File: src/rtl/dmac_mc_pkg.sv
// dmac_mc_pkg: shared engine state encoding and round-robin index helper
package dmac_mc_pkg;
  typedef enum logic [1:0] {IDLE, ISSUE, ACTIVE, DONE} eng_state_e;
  function automatic int rr_next(input int idx, input int n);
    return (idx + 1 >= n) ? 0 : idx + 1;
  endfunction
endpackage

File: src/rtl/dmac_rr_arb.sv
// dmac_rr_arb: combinational round-robin pick starting after last_grant
module dmac_rr_arb
  import dmac_mc_pkg::*;
#(
  parameter int NUM_CH = 4,
  localparam int CH_W = $clog2(NUM_CH)
) (
  input  logic [NUM_CH-1:0] pending,
  input  logic [CH_W-1:0]   last_grant,
  output logic [CH_W-1:0]   grant_idx,
  output logic              valid
);
  logic [CH_W-1:0] c;
  always_comb begin
    valid = 1'b0;
    grant_idx = '0;
    c = last_grant;
    for (int k = 0; k < NUM_CH; k++) begin
      c = CH_W'(rr_next(int'(c), NUM_CH));
      if (!valid && pending[c]) begin
        valid = 1'b1;
        grant_idx = c;
      end
    end
  end
endmodule

File: src/rtl/dmac_mc.sv
// dmac_mc: multi-channel DMA front end, round-robin read and write engines onto one host port
module dmac_mc
  import dmac_mc_pkg::*;
#(
  parameter int NUM_CH = 4,
  parameter int DATA_WIDTH = 32,
  parameter int ADDR_WIDTH = 32,
  parameter int SIZE_WIDTH = 16,
  localparam int CH_W = $clog2(NUM_CH)
) (
  input  logic                         clk,
  input  logic                         rst,
  input  logic [ADDR_WIDTH-1:0]        base_addr,
  input  logic [NUM_CH-1:0]            ch_rd_go,
  input  logic [NUM_CH*ADDR_WIDTH-1:0] ch_rd_addr,
  input  logic [NUM_CH*SIZE_WIDTH-1:0] ch_rd_size,
  input  logic [NUM_CH-1:0]            ch_rd_en,
  output logic [DATA_WIDTH-1:0]        ch_rd_data,
  output logic [NUM_CH-1:0]            ch_empty,
  output logic [NUM_CH-1:0]            ch_rd_busy,
  output logic [NUM_CH-1:0]            ch_rd_done,
  output logic [NUM_CH-1:0]            ch_rd_err,
  input  logic [NUM_CH-1:0]            ch_wr_go,
  input  logic [NUM_CH*ADDR_WIDTH-1:0] ch_wr_addr,
  input  logic [NUM_CH*SIZE_WIDTH-1:0] ch_wr_size,
  input  logic [NUM_CH-1:0]            ch_wr_en,
  input  logic [NUM_CH*DATA_WIDTH-1:0] ch_wr_data,
  output logic [NUM_CH-1:0]            ch_full,
  output logic [NUM_CH-1:0]            ch_wr_busy,
  output logic [NUM_CH-1:0]            ch_wr_done,
  output logic [NUM_CH-1:0]            ch_wr_err,
  output logic                         dma_rd_go,
  output logic [ADDR_WIDTH-1:0]        dma_rd_addr,
  output logic [SIZE_WIDTH-1:0]        dma_rd_size,
  input  logic [DATA_WIDTH-1:0]        dma_rd_data,
  input  logic                         dma_empty,
  output logic                         dma_rd_en,
  input  logic                         dma_rd_done,
  output logic                         dma_wr_go,
  output logic [ADDR_WIDTH-1:0]        dma_wr_addr,
  output logic [SIZE_WIDTH-1:0]        dma_wr_size,
  output logic [DATA_WIDTH-1:0]        dma_wr_data,
  input  logic                         dma_full,
  output logic                         dma_wr_en,
  input  logic                         dma_wr_done
);
  eng_state_e rd_st, rd_st_n, wr_st, wr_st_n;
  logic [CH_W-1:0] rd_g, rd_last, rd_idx, wr_g, wr_last, wr_idx;
  logic rd_valid, wr_valid;
  logic [NUM_CH-1:0] rd_pend, rd_acc, rd_err, rd_oh, wr_pend, wr_acc, wr_err, wr_oh;
  logic [ADDR_WIDTH-1:0] rd_addr_q [NUM_CH];
  logic [ADDR_WIDTH-1:0] wr_addr_q [NUM_CH];
  logic [SIZE_WIDTH-1:0] rd_size_q [NUM_CH];
  logic [SIZE_WIDTH-1:0] wr_size_q [NUM_CH];
  dmac_rr_arb #(.NUM_CH(NUM_CH)) u_rd_arb (.pending(rd_pend), .last_grant(rd_last), .grant_idx(rd_idx), .valid(rd_valid));
  dmac_rr_arb #(.NUM_CH(NUM_CH)) u_wr_arb (.pending(wr_pend), .last_grant(wr_last), .grant_idx(wr_idx), .valid(wr_valid));
  always_comb begin
    rd_st_n = rd_st == IDLE ? (rd_valid ? ISSUE : IDLE) :
              rd_st == ISSUE ? ACTIVE :
              rd_st == ACTIVE ? (dma_rd_done ? DONE : ACTIVE) : IDLE;
    for (int i = 0; i < NUM_CH; i++)
      rd_acc[i] = ch_rd_go[i] & ~rd_pend[i] & (ch_rd_size[i*SIZE_WIDTH +: SIZE_WIDTH] != '0);
  end
  always_ff @(posedge clk) begin
    if (rst) begin
      rd_st <= IDLE;
      rd_pend <= '0;
      rd_err <= '0;
      rd_g <= '0;
      rd_last <= CH_W'(NUM_CH - 1);
      dma_rd_addr <= '0;
      dma_rd_size <= '0;
    end else begin
      rd_st <= rd_st_n;
      rd_err <= ch_rd_go & ~rd_acc;
      rd_pend <= (rd_pend & ~(rd_st == DONE ? rd_oh : '0)) | rd_acc;
      if (rd_st == IDLE && rd_valid) begin
        rd_g <= rd_idx;
        dma_rd_addr <= base_addr + rd_addr_q[rd_idx];
        dma_rd_size <= rd_size_q[rd_idx];
      end
      if (rd_st == DONE) rd_last <= rd_g;
      for (int i = 0; i < NUM_CH; i++)
        if (rd_acc[i]) begin
          rd_addr_q[i] <= ch_rd_addr[i*ADDR_WIDTH +: ADDR_WIDTH];
          rd_size_q[i] <= ch_rd_size[i*SIZE_WIDTH +: SIZE_WIDTH];
        end
    end
  end
  assign rd_oh = NUM_CH'(1) << rd_g;
  assign dma_rd_go = rd_st == ISSUE;
  assign dma_rd_en = rd_st == ACTIVE && ch_rd_en[rd_g] && !dma_empty;
  assign ch_rd_data = rd_st == ACTIVE ? dma_rd_data : '0;
  assign ch_empty = rd_st == ACTIVE ? (~rd_oh | {NUM_CH{dma_empty}}) : '1;
  assign ch_rd_busy = rd_pend;
  assign ch_rd_done = rd_st == DONE ? rd_oh : '0;
  assign ch_rd_err = rd_err;
  always_comb begin
    wr_st_n = wr_st == IDLE ? (wr_valid ? ISSUE : IDLE) :
              wr_st == ISSUE ? ACTIVE :
              wr_st == ACTIVE ? (dma_wr_done ? DONE : ACTIVE) : IDLE;
    for (int i = 0; i < NUM_CH; i++)
      wr_acc[i] = ch_wr_go[i] & ~wr_pend[i] & (ch_wr_size[i*SIZE_WIDTH +: SIZE_WIDTH] != '0);
  end
  always_ff @(posedge clk) begin
    if (rst) begin
      wr_st <= IDLE;
      wr_pend <= '0;
      wr_err <= '0;
      wr_g <= '0;
      wr_last <= CH_W'(NUM_CH - 1);
      dma_wr_addr <= '0;
      dma_wr_size <= '0;
    end else begin
      wr_st <= wr_st_n;
      wr_err <= ch_wr_go & ~wr_acc;
      wr_pend <= (wr_pend & ~(wr_st == DONE ? wr_oh : '0)) | wr_acc;
      if (wr_st == IDLE && wr_valid) begin
        wr_g <= wr_idx;
        dma_wr_addr <= base_addr + wr_addr_q[wr_idx];
        dma_wr_size <= wr_size_q[wr_idx];
      end
      if (wr_st == DONE) wr_last <= wr_g;
      for (int i = 0; i < NUM_CH; i++)
        if (wr_acc[i]) begin
          wr_addr_q[i] <= ch_wr_addr[i*ADDR_WIDTH +: ADDR_WIDTH];
          wr_size_q[i] <= ch_wr_size[i*SIZE_WIDTH +: SIZE_WIDTH];
        end
    end
  end
  assign wr_oh = NUM_CH'(1) << wr_g;
  assign dma_wr_go = wr_st == ISSUE;
  assign dma_wr_en = wr_st == ACTIVE && ch_wr_en[wr_g] && !dma_full;
  assign dma_wr_data = wr_st == ACTIVE ? ch_wr_data[wr_g*DATA_WIDTH +: DATA_WIDTH] : '0;
  assign ch_full = wr_st == ACTIVE ? (~wr_oh | {NUM_CH{dma_full}}) : '1;
  assign ch_wr_busy = wr_pend;
  assign ch_wr_done = wr_st == DONE ? wr_oh : '0;
  assign ch_wr_err = wr_err;
endmodule

File: config.mk
export PLATFORM = ihp-sg13g2
export DESIGN_NAME = dmac_mc
export DESIGN_NICKNAME = d
export VERILOG_FILES = /design/src/rtl/dmac_mc_pkg.sv /design/src/rtl/dmac_rr_arb.sv /design/src/rtl/dmac_mc.sv
export SDC_FILE = /design/constraint.sdc
export NUM_CORES = 1
export LEC_CHECK = 0
export BUFFER_PORTS_ARGS = -buffer_cell sg13g2_buf_2
export CORE_ASPECT_RATIO = 1.1
export CORE_MARGIN = 20
export CORE_UTILIZATION = 40
export CTS_BUF_LIST = sg13g2_buf_16
export CTS_CLUSTER_DIAMETER = 100
export DETAILED_ROUTE_END_ITERATION = 10
export GPL_ROUTABILITY_DRIVEN = 0
export PLACE_DENSITY = 0.66
export SYNTH_ARGS = -nofsm -noshare
export SYNTH_HDL_FRONTEND = slang
export SYNTH_HIERARCHICAL = 1
export SYNTH_SLANG_ARGS = --single-unit
File: constraint.sdc
create_clock -name clk -period 2.8 [get_ports clk]
set_input_delay 0.28 -clock clk [delete_from_list [all_inputs] [get_ports clk]]
set_output_delay 0.28 -clock clk [all_outputs]
set_load 0.02 [all_outputs]
**Yosys cells after proc, flatten, opt, wreduce, memory -nomap -nowiden**

Memory sizes are Yosys's and may differ from the RTL's. A register that Yosys moved wholly into a read port is not among the register bits.
Cells that the tools add are included.

- Add/sub/neg operators: 10
- Order comparisons: 18
- Equality and inequality tests: 6
- Shift-type cells: 3
- Multiplexer cells: 84
- Bitwise logic cells: 38
- Reduce and logical (&&, ||, !) cells: 30

Operator list:

| operator | count |
|---|---|
| $reduce_bool 16->1 | 8 |
| $shiftx 128x8->32 | 1 |
| $add 32x32->32 | 2 |
| $mux 32 | 2 |
| $mux 1 | 46 |
| $mux 2 | 22 |
| $lt 2x3->1 const B | 10 |
| $add 2x1->3 const B | 8 |
| $ge 3x3->1 const B | 8 |
| $not 4->4 | 6 |
| $bmux 1 s2 | 10 |
| $and 1x1->1 | 16 |
| $and 4x4->4 | 4 |
| $mux 4 | 4 |
| $or 4x4->4 | 4 |
| $logic_and 1x1->1 | 12 |
| $eq 2x2->1 const B | 4 |
| $logic_not 1->1 | 8 |
| $not 1->1 | 8 |
| $shl 1x2->4 const A | 2 |
| $eq 2x1->1 const B | 2 |
| $logic_not 2->1 | 2 |

- Flip-flop bits (word level): 92
- Bits in writable memories: 384
- Logic and storage cells: 205
- Memories kept: 4

Memory list:

| memory | depth | bits a word | read ports | clocked after Yosys merged registers in | write ports | line | source |
|---|---|---|---|---|---|---|---|
| rd_addr_q | 4 | 32 | 1 | 0 | 4 | dmac_mc.sv:51 | `logic [ADDR_WIDTH-1:0] rd_addr_q [NUM_CH];` |
| wr_addr_q | 4 | 32 | 1 | 0 | 4 | dmac_mc.sv:52 | `logic [ADDR_WIDTH-1:0] wr_addr_q [NUM_CH];` |
| rd_size_q | 4 | 16 | 1 | 1 | 4 | dmac_mc.sv:53 | `logic [SIZE_WIDTH-1:0] rd_size_q [NUM_CH];` |
| wr_size_q | 4 | 16 | 1 | 1 | 4 | dmac_mc.sv:54 | `logic [SIZE_WIDTH-1:0] wr_size_q [NUM_CH];` |

**Longest topological paths before layout**

Gate-level depths: netlist (run 1).

- Depth in word-level cells: 18
- Mapped depth: 24
- Depth with buffers taken out: 17

**By module**

Netlist (run 1), hierarchy kept.

Modules (own cells, without submodules):

| module | times used | cells each | area an instance (um2) |
|---|---|---|---|
| dmac_mc | 1 | 2278 | 48636.2 |
| dmac_rr_arb | 2 | 15 | 148.7 |

**Worst setup path before layout (run 1)**

Ideal clock, no wire load.

- Kind: reg2reg
- From: register rd_pend[1], in the netlist ch_rd_busy[1]
- To: register dma_rd_addr[31]
- Arrival: 2.711 ns
- Required time: 2.681 ns
- Slack: -0.030 ns
- Stages on the path, launching flop included: 22
- Period minus slack after synthesis: 2.830 ns
- Cells stage by stage: dfrbpq_1 > nor2b_1 > a21oi_1 > o21ai_1 > buf_16 > buf_16 > mux4_1 > buf_2 > xnor2_1 > or4_1 > a221oi_1 > nor3_1 > or3_1 > nand3_1 > buf_2 > o21ai_1 > buf_2 > nand4_1 > nand4_1 > nor2_1 > mux2_1 > a21o_1

- Cells in the longest elaborated chain, start to end: 14
- Elaborated cells between the ends (all ways): 25
- Those cells by class: 1 x add/sub; 16 x mux; 7 x reduce/logical; 1 x memory

Ends and longest elaborated chain:

| what | line | source |
|---|---|---|
| start: declaration | dmac_mc.sv:50 | `logic [NUM_CH-1:0] rd_pend, rd_acc, rd_err, rd_oh, wr_pend, wr_acc, wr_err, wr_oh;` |
| start signal: assignment | dmac_mc.sv:76 | `rd_pend <= (rd_pend & ~(rd_st == DONE ? rd_oh : '0)) \| rd_acc;` |
| $bmux 1 s2 | dmac_rr_arb.sv:20 | `if (!valid && pending[c]) begin` |
| $mux 1 (implied by the code) | dmac_rr_arb.sv:20 |  |
| $mux 1 | dmac_rr_arb.sv:20 |  |
| $logic_not 1->1 | dmac_rr_arb.sv:20 |  |
| $logic_and 1x1->1 | dmac_rr_arb.sv:20 |  |
| $mux 1 | dmac_rr_arb.sv:20 |  |
| $logic_not 1->1 | dmac_rr_arb.sv:20 |  |
| $logic_and 1x1->1 | dmac_rr_arb.sv:20 |  |
| $mux 1 | dmac_rr_arb.sv:20 |  |
| $logic_not 1->1 | dmac_rr_arb.sv:20 |  |
| $logic_and 1x1->1 | dmac_rr_arb.sv:20 |  |
| $mux 2 * | dmac_rr_arb.sv:20 |  |
| via rd_idx[0] | dmac_mc.sv:48 | `logic [CH_W-1:0] rd_g, rd_last, rd_idx, wr_g, wr_last, wr_idx;` |
| $mem_v2 4x32 * | - |  |
| $add 32x32->32 * | dmac_mc.sv:79 | `dma_rd_addr <= base_addr + rd_addr_q[rd_idx];` |
| end signal: assignment | dmac_mc.sv:79 |  |
| end: declaration | dmac_mc.sv:33 | `output logic [ADDR_WIDTH-1:0] dma_rd_addr,` |

Mark *: on every way through the listed nets, which the timed path passes. The rest lies on a longest branch. The select of a mux whose other input is x is not followed.
A chain may end at the register's enable or synchronous reset.

**Final worst setup path (run 1)**

- From: register rd_pend[1], in the netlist ch_rd_busy[1]
- To: register dma_rd_addr[30]

Same word-level chain as after synthesis.

==> run_results.csv, run 1 <==
group,metric,value,unit
synth,synth_cell_types,39,
clock_tree,cts_max_level,4,
critical_path,crit_arrival,3120,ps
synth,synth-warning-count,5,
global_routing,grt_max_degree,17,
floorplanning,ios,794,
clock_tree,numCtsBuffers,81,
synth,ys_top_cells_by_area,"dfrbpq_1 (51%), mux2_1 (15%), mux4_1 (10%)",
power_and_ir_drop,seqPwrFrac,0.494,
status,violations,"fanout limit, setup timing",
critical_path,startpoint_type,"register",
floorplanning,dieArea,151900,sq um
detailed_routing,drcViolationCount,0,
sta,finClkSkew,19.86,ps
critical_path,r2r-start,"ch_rd_busy[1]",
synth,synthesis.area,48930,sq um
synth,synth_top_area_frac,0.5086,
synth,seq_area_frac_synth,0.5086,
sta,report.final.setup_viol,7,
floorplanning,coreArea,120900,sq um
floorplanning,rows,96,
hold_path,min_to,"dma_wr_size[3]",
layout,fin_cells,3842,
synth,synth_area_per_cell,21.20,sq um
sta,drv_fanout,1,
critical_path,path_class,"reg2reg",
clock_tree,clock_latency,340,ps
place,numPortBuffers,793,
detailed_routing,first_pass_iters,5,
synth,ys_seq_elements,508,
synth,syn_inst,2308,
status,status,"finished, violations left",
global_routing,grt-ovfl-total,0,
sta,clock.fmax,0.3435,GHz
clock_tree,clock_path_buffers,3,
critical_path,r2r-end,"dma_rd_addr[30]",
power_and_ir_drop,p_switching,0.005986,W
detailed_routing,via_per_inst,5.834,
sta,rsz0062_at_grt,"yes",
power_and_ir_drop,power_frac_comb,0.249,
detailed_routing,vias,22420,
sta,hold_viol,0,
clock_tree,path_clk_slew,20,ps
sta,setup_slack,-110.9,ps
floorplanning,fp.dieW,373.5,um
power_and_ir_drop,powerDensity,384.2,nW/um^2
layout,drive_gt1_frac,0.2611,
global_routing,grt_usage,0.1200,
floorplanning,n_tap_cell,0,
layout,final_nets,4440,
layout,utilization,0.5382,
critical_path,r2r_cells,23,
critical_path,crit_fanout,8,
power_and_ir_drop,peakVddDrop,0.01077,V
clock_tree,cts_tree,"done",
clock_tree,cts_root_buf,"buf_16",
power_and_ir_drop,cellLeakagePower,3945,nW
detailed_routing,finalWirelength,146400,um
layout,diodes,0,
power_and_ir_drop,sw_frac_of_total,0.2395,
layout,fill_cells,6530,
hold_path,hold_path_class,"in2reg",
clock_tree,clock-sinks,508,
critical_path,cp-end-kind,"register",
place,hpwl,125600,um
hold_path,hold_depth,2,
hold_path,worstHoldStart,"rst",
floorplanning,die-height,406.8,um
critical_path,critPathRequiredTime,3010,ps
synth,synth.largest_area_cell,"dfrbpq_1",
layout,most-common-layout-cells,"buf_2 (840), tiehi (508), dfrbpq_1 (501)",
sta,tns,-436.1,ps
global_routing,grt_pass1_wl,198500,um
power_and_ir_drop,intPower,0.01901,W
floorplanning,start_util,0.4048,
job,maxCapViolCount,0,
layout,areaGrowthSynthToFinish,32.96,%
critical_path,r2r_slack,-110,ps
layout,layout_commonest_cell,"buf_2",
sta,maxSlewViolCount,0,
detailed_routing,drt_iter0_markers,1352,
synth,yosys_most_used_dff,"dfrbpq_1",
place,place_inst,3669,
power_and_ir_drop,power,0.02500,W
sta,slew_headroom,0.8211,
detailed_routing,final_antenna_net_count,0,
power_and_ir_drop,clockPowerShare,0.257,
sta,finalCritPeriodShare,1.040,
sta,finalCriticalPeriod,2911,ps
sta,worst_pin_slew,448.7,ps
global_routing,antenna_found_initial,0,
global_routing,grt_pass1_vias,22680,
detailed_routing,wl_per_cell,38.09,um
critical path: stages, from the launching register on:
cell and delay, ps:
dfrbpq_2 190, buf_8 80, o21ai_1 90, o21ai_1 70, a221oi_1 150, buf_2 130, buf_8 90, buf_2 80
buf_8 80, mux4_1 140, a22oi_1 120, or4_1 220, a221oi_1 160, nor3_2 70, or3_1 150, nand3_1 80
o21ai_1 120, buf_2 110, nand4_1 50, nand4_1 180, o21ai_1 170, a21oi_1 90, nand3b_1 110, o21ai_1 40
power groups by stage:
stage | logic, W | registers [W] | clock network (W)
detailed placement | 0.00590 | 0.0124 | 0
global route | 0.00676 | 0.0125 | 0.00675
CTS | 0.00600 | 0.0124 | 0.00647
finish | 0.00623 | 0.0123 | 0.00642
floorplan | 0.00392 | 0.0123 | 0
global placement | 0.00586 | 0.0124 | 0
cell families (layout without fill, tap and decap cells):
group / count (synthesis) / in the layout / share of synthesized area
AO/OA/AOI/OAI: 246 / 246 / 0.04956
buffers and inverters: 254 / 1281 / 0.04598
other: 1 / 508 / 0.0001483
multiplexers: 521 / 521 / 0.2458
flip-flops: 508 / 508 / 0.5086
XOR/XNOR: 111 / 111 / 0.03293
AND/OR/NAND/NOR: 667 / 667 / 0.1170
how the worst max path moves through the flow:
| stage | endpoint | from | cells past startpoint | slack [ps] |
|---|---|---|---|---|
| final | dma_rd_addr[30] | ch_rd_busy[1] | 23 | -110 |
| after detailed placement | dma_rd_addr[31] | ch_rd_busy[1] | 19 | -140 |
| after global routing | dma_rd_addr[29] | ch_rd_busy[1] | 21 | -320 |
| after CTS | dma_rd_addr[28] | ch_rd_busy[1] | 23 | -40 |
| after global placement | dma_rd_addr[31] | ch_rd_busy[1] | 19 | -140 |
| after floorplan | dma_rd_addr[31] | ch_rd_busy[1] | 21 | 30 |
state kept, by name, summed over array words and instances (netlist names), 4 cells and up:
register and flops:
ch_rd_busy 4, ch_rd_err 4, ch_wr_busy 4, ch_wr_err 4, dma_rd_addr 32, dma_rd_size 16
dma_wr_addr 32, dma_wr_size 16, rd_addr_q 128, rd_size_q 64, wr_addr_q 128, wr_size_q 64
per-stage QoR:
step	area (sq um)	hold WS, ps	setup WS (ps)
CTS	64030	48.08	-37.11
global placement	60130	284.7	-140.7
detailed placement	60130	286.0	-142.0
finish	65060	137.5	-110.9
global route	65060	0.3705	-322.8
floorplan	52630	298.8	27.25
per-layer routing:
metal	GRT usage	wire (um)	vias to the layer above
Metal1	-	-	11300
Metal2	0.3164	82250	10570
Metal3	0.1734	58850	546
Metal4	0.004102	5246	2
Metal5	0	4	-
Yosys cell counts, types with 2 or more instances:
| library cell | n |
|---|---|
| nor3_1 | 58 |
| mux2_1 | 392 |
| o21ai_1 | 66 |
| nand4_1 | 18 |
| a221oi_1 | 15 |
| buf_16 | 4 |
| nand2_1 | 180 |
| buf_2 | 17 |
| or2_1 | 19 |
| inv_4 | 2 |
| inv_1 | 37 |
| buf_8 | 12 |
| buf_4 | 12 |
| a22oi_1 | 19 |
| and2_1 | 83 |
| and3_1 | 17 |
| or4_1 | 4 |
| nor2_1 | 150 |
| nand3b_1 | 12 |
| inv_2 | 3 |
| dfrbpq_1 | 508 |
| buf_1 | 167 |
| nor2b_1 | 18 |
| nor2_2 | 2 |
| nor4_1 | 39 |
| nand3_1 | 34 |
| xor2_1 | 22 |
| or3_1 | 7 |
| nand2b_1 | 22 |
| xnor2_1 | 89 |
| a21o_1 | 20 |
| mux4_1 | 129 |
| a21oi_1 | 125 |
cell type report:
cell class | count | area (sq um) | area share
sequential | 508 | 24900 | 0.3827
multi-input combinational | 1545 | 22030 | 0.3386
timing repair buffer | 1156 | 10510 | 0.1616
tie | 508 | 3687 | 0.05667
clock buffer | 81 | 3674 | 0.05647
inverter | 42 | 244.9 | 0.003765
clock inverter | 2 | 14.52 | 0.0002231
timing repair:
action	4_1_cts	5_1_grt
endpoints found under the hold margin	0	25
endpoints found under the setup margin	14	38
resized for setup	11	62
hold buffers	0	25
pin swaps	29	67
setup buffers	25	45
Note: power is estimated with default switching activity, not from simulation.
==> run 2, diff against run 1 <==
Settings changed: ABC_AREA set to 1.
==> run 2 against run 1 <==
Net effect: the run still ends with fanout limit, setup timing unresolved; via count grew 23%; die area grew 1.3%; area after synthesis grew 1.4%; clock skew shrank 8.6 ps.
==> run_results.csv, run 2 <==
group,metric,value,unit
critical_path,startpoint_type,"register",
synth,synth_comb_area_leader,"compound AO/OA/AOI/OAI gates",
sta,maxSlewViolCount,0,
place,place_inst,4743,
status,status,"finished, violations left",
clock_tree,cts_max_level,4,
synth,synth-xor-area-share,0.01609,
sta,setup_slack,-758.3,ps
hold_path,hold_path_class,"in2reg",
synth,synth-warning-count,5,
layout,diodes,0,
synth,ys_seq_elements,508,
layout,areaGrowthSynthToFinish,39.63,%
sta,finalCritPeriodShare,1.271,
critical_path,critPathRequiredTime,3010,ps
detailed_routing,via_per_inst,5.434,
sta,finClkSkew,11.25,ps
detailed_routing,vias,27610,
clock_tree,cts_root_buf,"buf_16",
layout,layout_commonest_cell,"buf_2",
synth,synth.largest_area_cell,"dfrbpq_1",
floorplanning,coreArea,123000,sq um
critical_path,path_common_cell,"buf_1",
critical_path,r2r_slack,-760,ps
detailed_routing,wl_per_cell,30.32,um
detailed_routing,first_pass_iters,5,
detailed_routing,final_antenna_net_count,0,
layout,most-common-layout-cells,"buf_2 (851), buf_1 (568), a21oi_1 (536)",
place,hpwl,126800,um
global_routing,grt_max_degree,17,
layout,multiInputGateArea,20810,sq um
synth,seq_area_frac_synth,0.5015,
synth,synth_most_common_cell,"a21oi_1",
global_routing,grt_usage,0.1253,
layout,top_regs,"rd_addr_q (128), wr_addr_q (128)",
critical_path,crit_slowest_cell,"dfrbpq_2",
critical_path,cp-end-kind,"register",
floorplanning,die-height,409.4,um
clock_tree,cts_tree,"done",
detailed_routing,drcViolationCount,0,
clock_tree,clock-sinks,508,
sta,report.final.setup_viol,37,
sta,slew_headroom,0.7989,
synth,synthesis.area,49630,sq um
synth,synthMuxAreaShare,0.06216,
synth,synth_compound_area_frac,0.1718,
power_and_ir_drop,peakVddDrop,0.01603,V
layout,drive_gt1_frac,0.2387,
synth,synth_cell_types,35,
synth,synth_top_area_frac,0.5015,
critical_path,crit_fanout,6,
floorplanning,start_util,0.4034,
sta,drv_fanout,1,
clock_tree,clock_path_buffers,3,
synth,yosys_most_used_dff,"dfrbpq_1",
place,numPortBuffers,793,
job,maxCapViolCount,0,
critical_path,crit_path_max_incr_delay,200,ps
synth,synth_area_per_cell,15.87,sq um
place,place_worst_setup_slack,-661.0,ps
critical_path,path_class,"reg2reg",
floorplanning,rows,97,
layout,regArea,24890,sq um
layout,fin_cells,5081,
synth,syn_inst,3127,
critical_path,crit_arrival,3760,ps
detailed_routing,drt_iter0_markers,1612,
clock_tree,numCtsBuffers,81,
clock_tree,path_clk_slew,20,ps
clock_tree,clock_latency,340,ps
power_and_ir_drop,cellLeakagePower,3833,nW
floorplanning,fp.dieW,375.8,um
global_routing,antenna_found_initial,0,
synth,synth-simple-area-share,0.1650,
floorplanning,dieArea,153900,sq um
synth,yosys-top-cells-count,"a21oi_1 (545), dfrbpq_1 (508), nor2_1 (341)",
sta,worst_pin_slew,504.2,ps
sta,rsz0062_at_grt,"yes",
sta,hold_viol,0,
floorplanning,ios,794,
synth,ys_top_cells_by_area,"dfrbpq_1 (50%), a21oi_1 (10%), mux2_1 (6.2%)",
detailed_routing,finalWirelength,154100,um
power_and_ir_drop,powerDensity,423.9,nW/um^2
sta,clock.fmax,0.2810,GHz
status,violations,"fanout limit, setup timing",
sta,finalCriticalPeriod,3558,ps
floorplanning,n_tap_cell,0,
global_routing,grt-ovfl-total,0,
layout,fill_cells,6777,
global_routing,grt_pass1_wl,215800,um
global_routing,grt_pass1_vias,27420,
layout,final_nets,5679,
[run 2: cell types whose count changed after synthesis, moves of 64 or more]
cell | before | now
and2_1 | 83 | 0
nand2_2 | 1 | 104
inv_1 | 37 | 278
xnor2_1 | 89 | 25
o21ai_1 | 66 | 264
mux4_1 | 129 | 0
a22oi_1 | 19 | 98
nand2_1 | 180 | 292
mux2_1 | 392 | 170
nor2_1 | 150 | 341
a21oi_1 | 125 | 545
[run 2: path summary, 6_finish.rpt]
kind                 endpoint  depth (start not counted)              from
max reg2reg    dma_rd_addr[3]                         47        rd_last[0]
min reg2reg  wr_size_q[0][13]                          2  wr_size_q[0][13]
max            dma_rd_addr[3]                         47        rd_last[0]
min              ch_wr_err[1]                          3       ch_wr_go[1]
[run 2: worst max-delay path, delay by kind of cell (launching register included)]
kind | cells | cell delay, ps
AOI/OAI and AO/OA | 3 | 220
and+or+nand+nor | 12 | 810
buffers and inverters | 32 | 2230
DFF | 1 | 200
[run 2: metrics by stage]
step	area [sq um]	total power [W]	util	setup TNS, ps	hold slack (ps)
2_1_floorplan	53410	0.01842	-	-2141	269.1
3_3_place_gp	62230	0.02155	0.5058	-7390	278.1
3_5_place_dp	62230	0.02167	0.5058	-9042	283.7
4_1_cts	68240	0.02925	0.5547	-16500	44.40
5_1_grt	69300	0.03087	0.5633	-25500	26.35
6_report	69300	0.02937	0.5633	-13040	120.7
[run 2: layout make-up]
cell class                      instances  area share
Multi-Input combinational cell       2121      0.3002
Clock buffer                           81     0.05302
Inverter                              296     0.02487
Tie cell                              508     0.05320
Sequential cell                       508      0.3592
Timing Repair Buffer                 1565      0.2093
Clock inverter                          2   0.0002095
[run 2: repair_timing]
action | 4_1_cts | 5_1_grt
endpoints found under the hold margin | 0 | 87
hold buffers | 0 | 87
pin swaps | 25 | 60
gates resized for setup | 72 | 81
setup endpoints to repair | 32 | 76
cloned | 0 | 0
setup buffers | 286 | 49
[run 2: power by group]
part / internal (W) / switching [W]
clock: 0.00421 / 0.00225
sequential: 0.0120 / 0.000640
combinational: 0.00447 / 0.00585
total: 0.0206 / 0.00873
[run 2: routing by layer]
layer	wire, um	part of all wire	up-vias	track usage
Metal1	-	-	14240	-
Metal2	80180	0.52	12470	0.3126
Metal3	64910	0.42	880	0.1930
Metal4	8867	0.058	16	0.008946
Metal5	120	0.00078	-	0
[run 2: cell families after synthesis]
group           Yosys count
flops                   508
other cells               1
simple gates            980
mux                     170
compound gates          916
buf+inv                 497
xor+xnor                 55
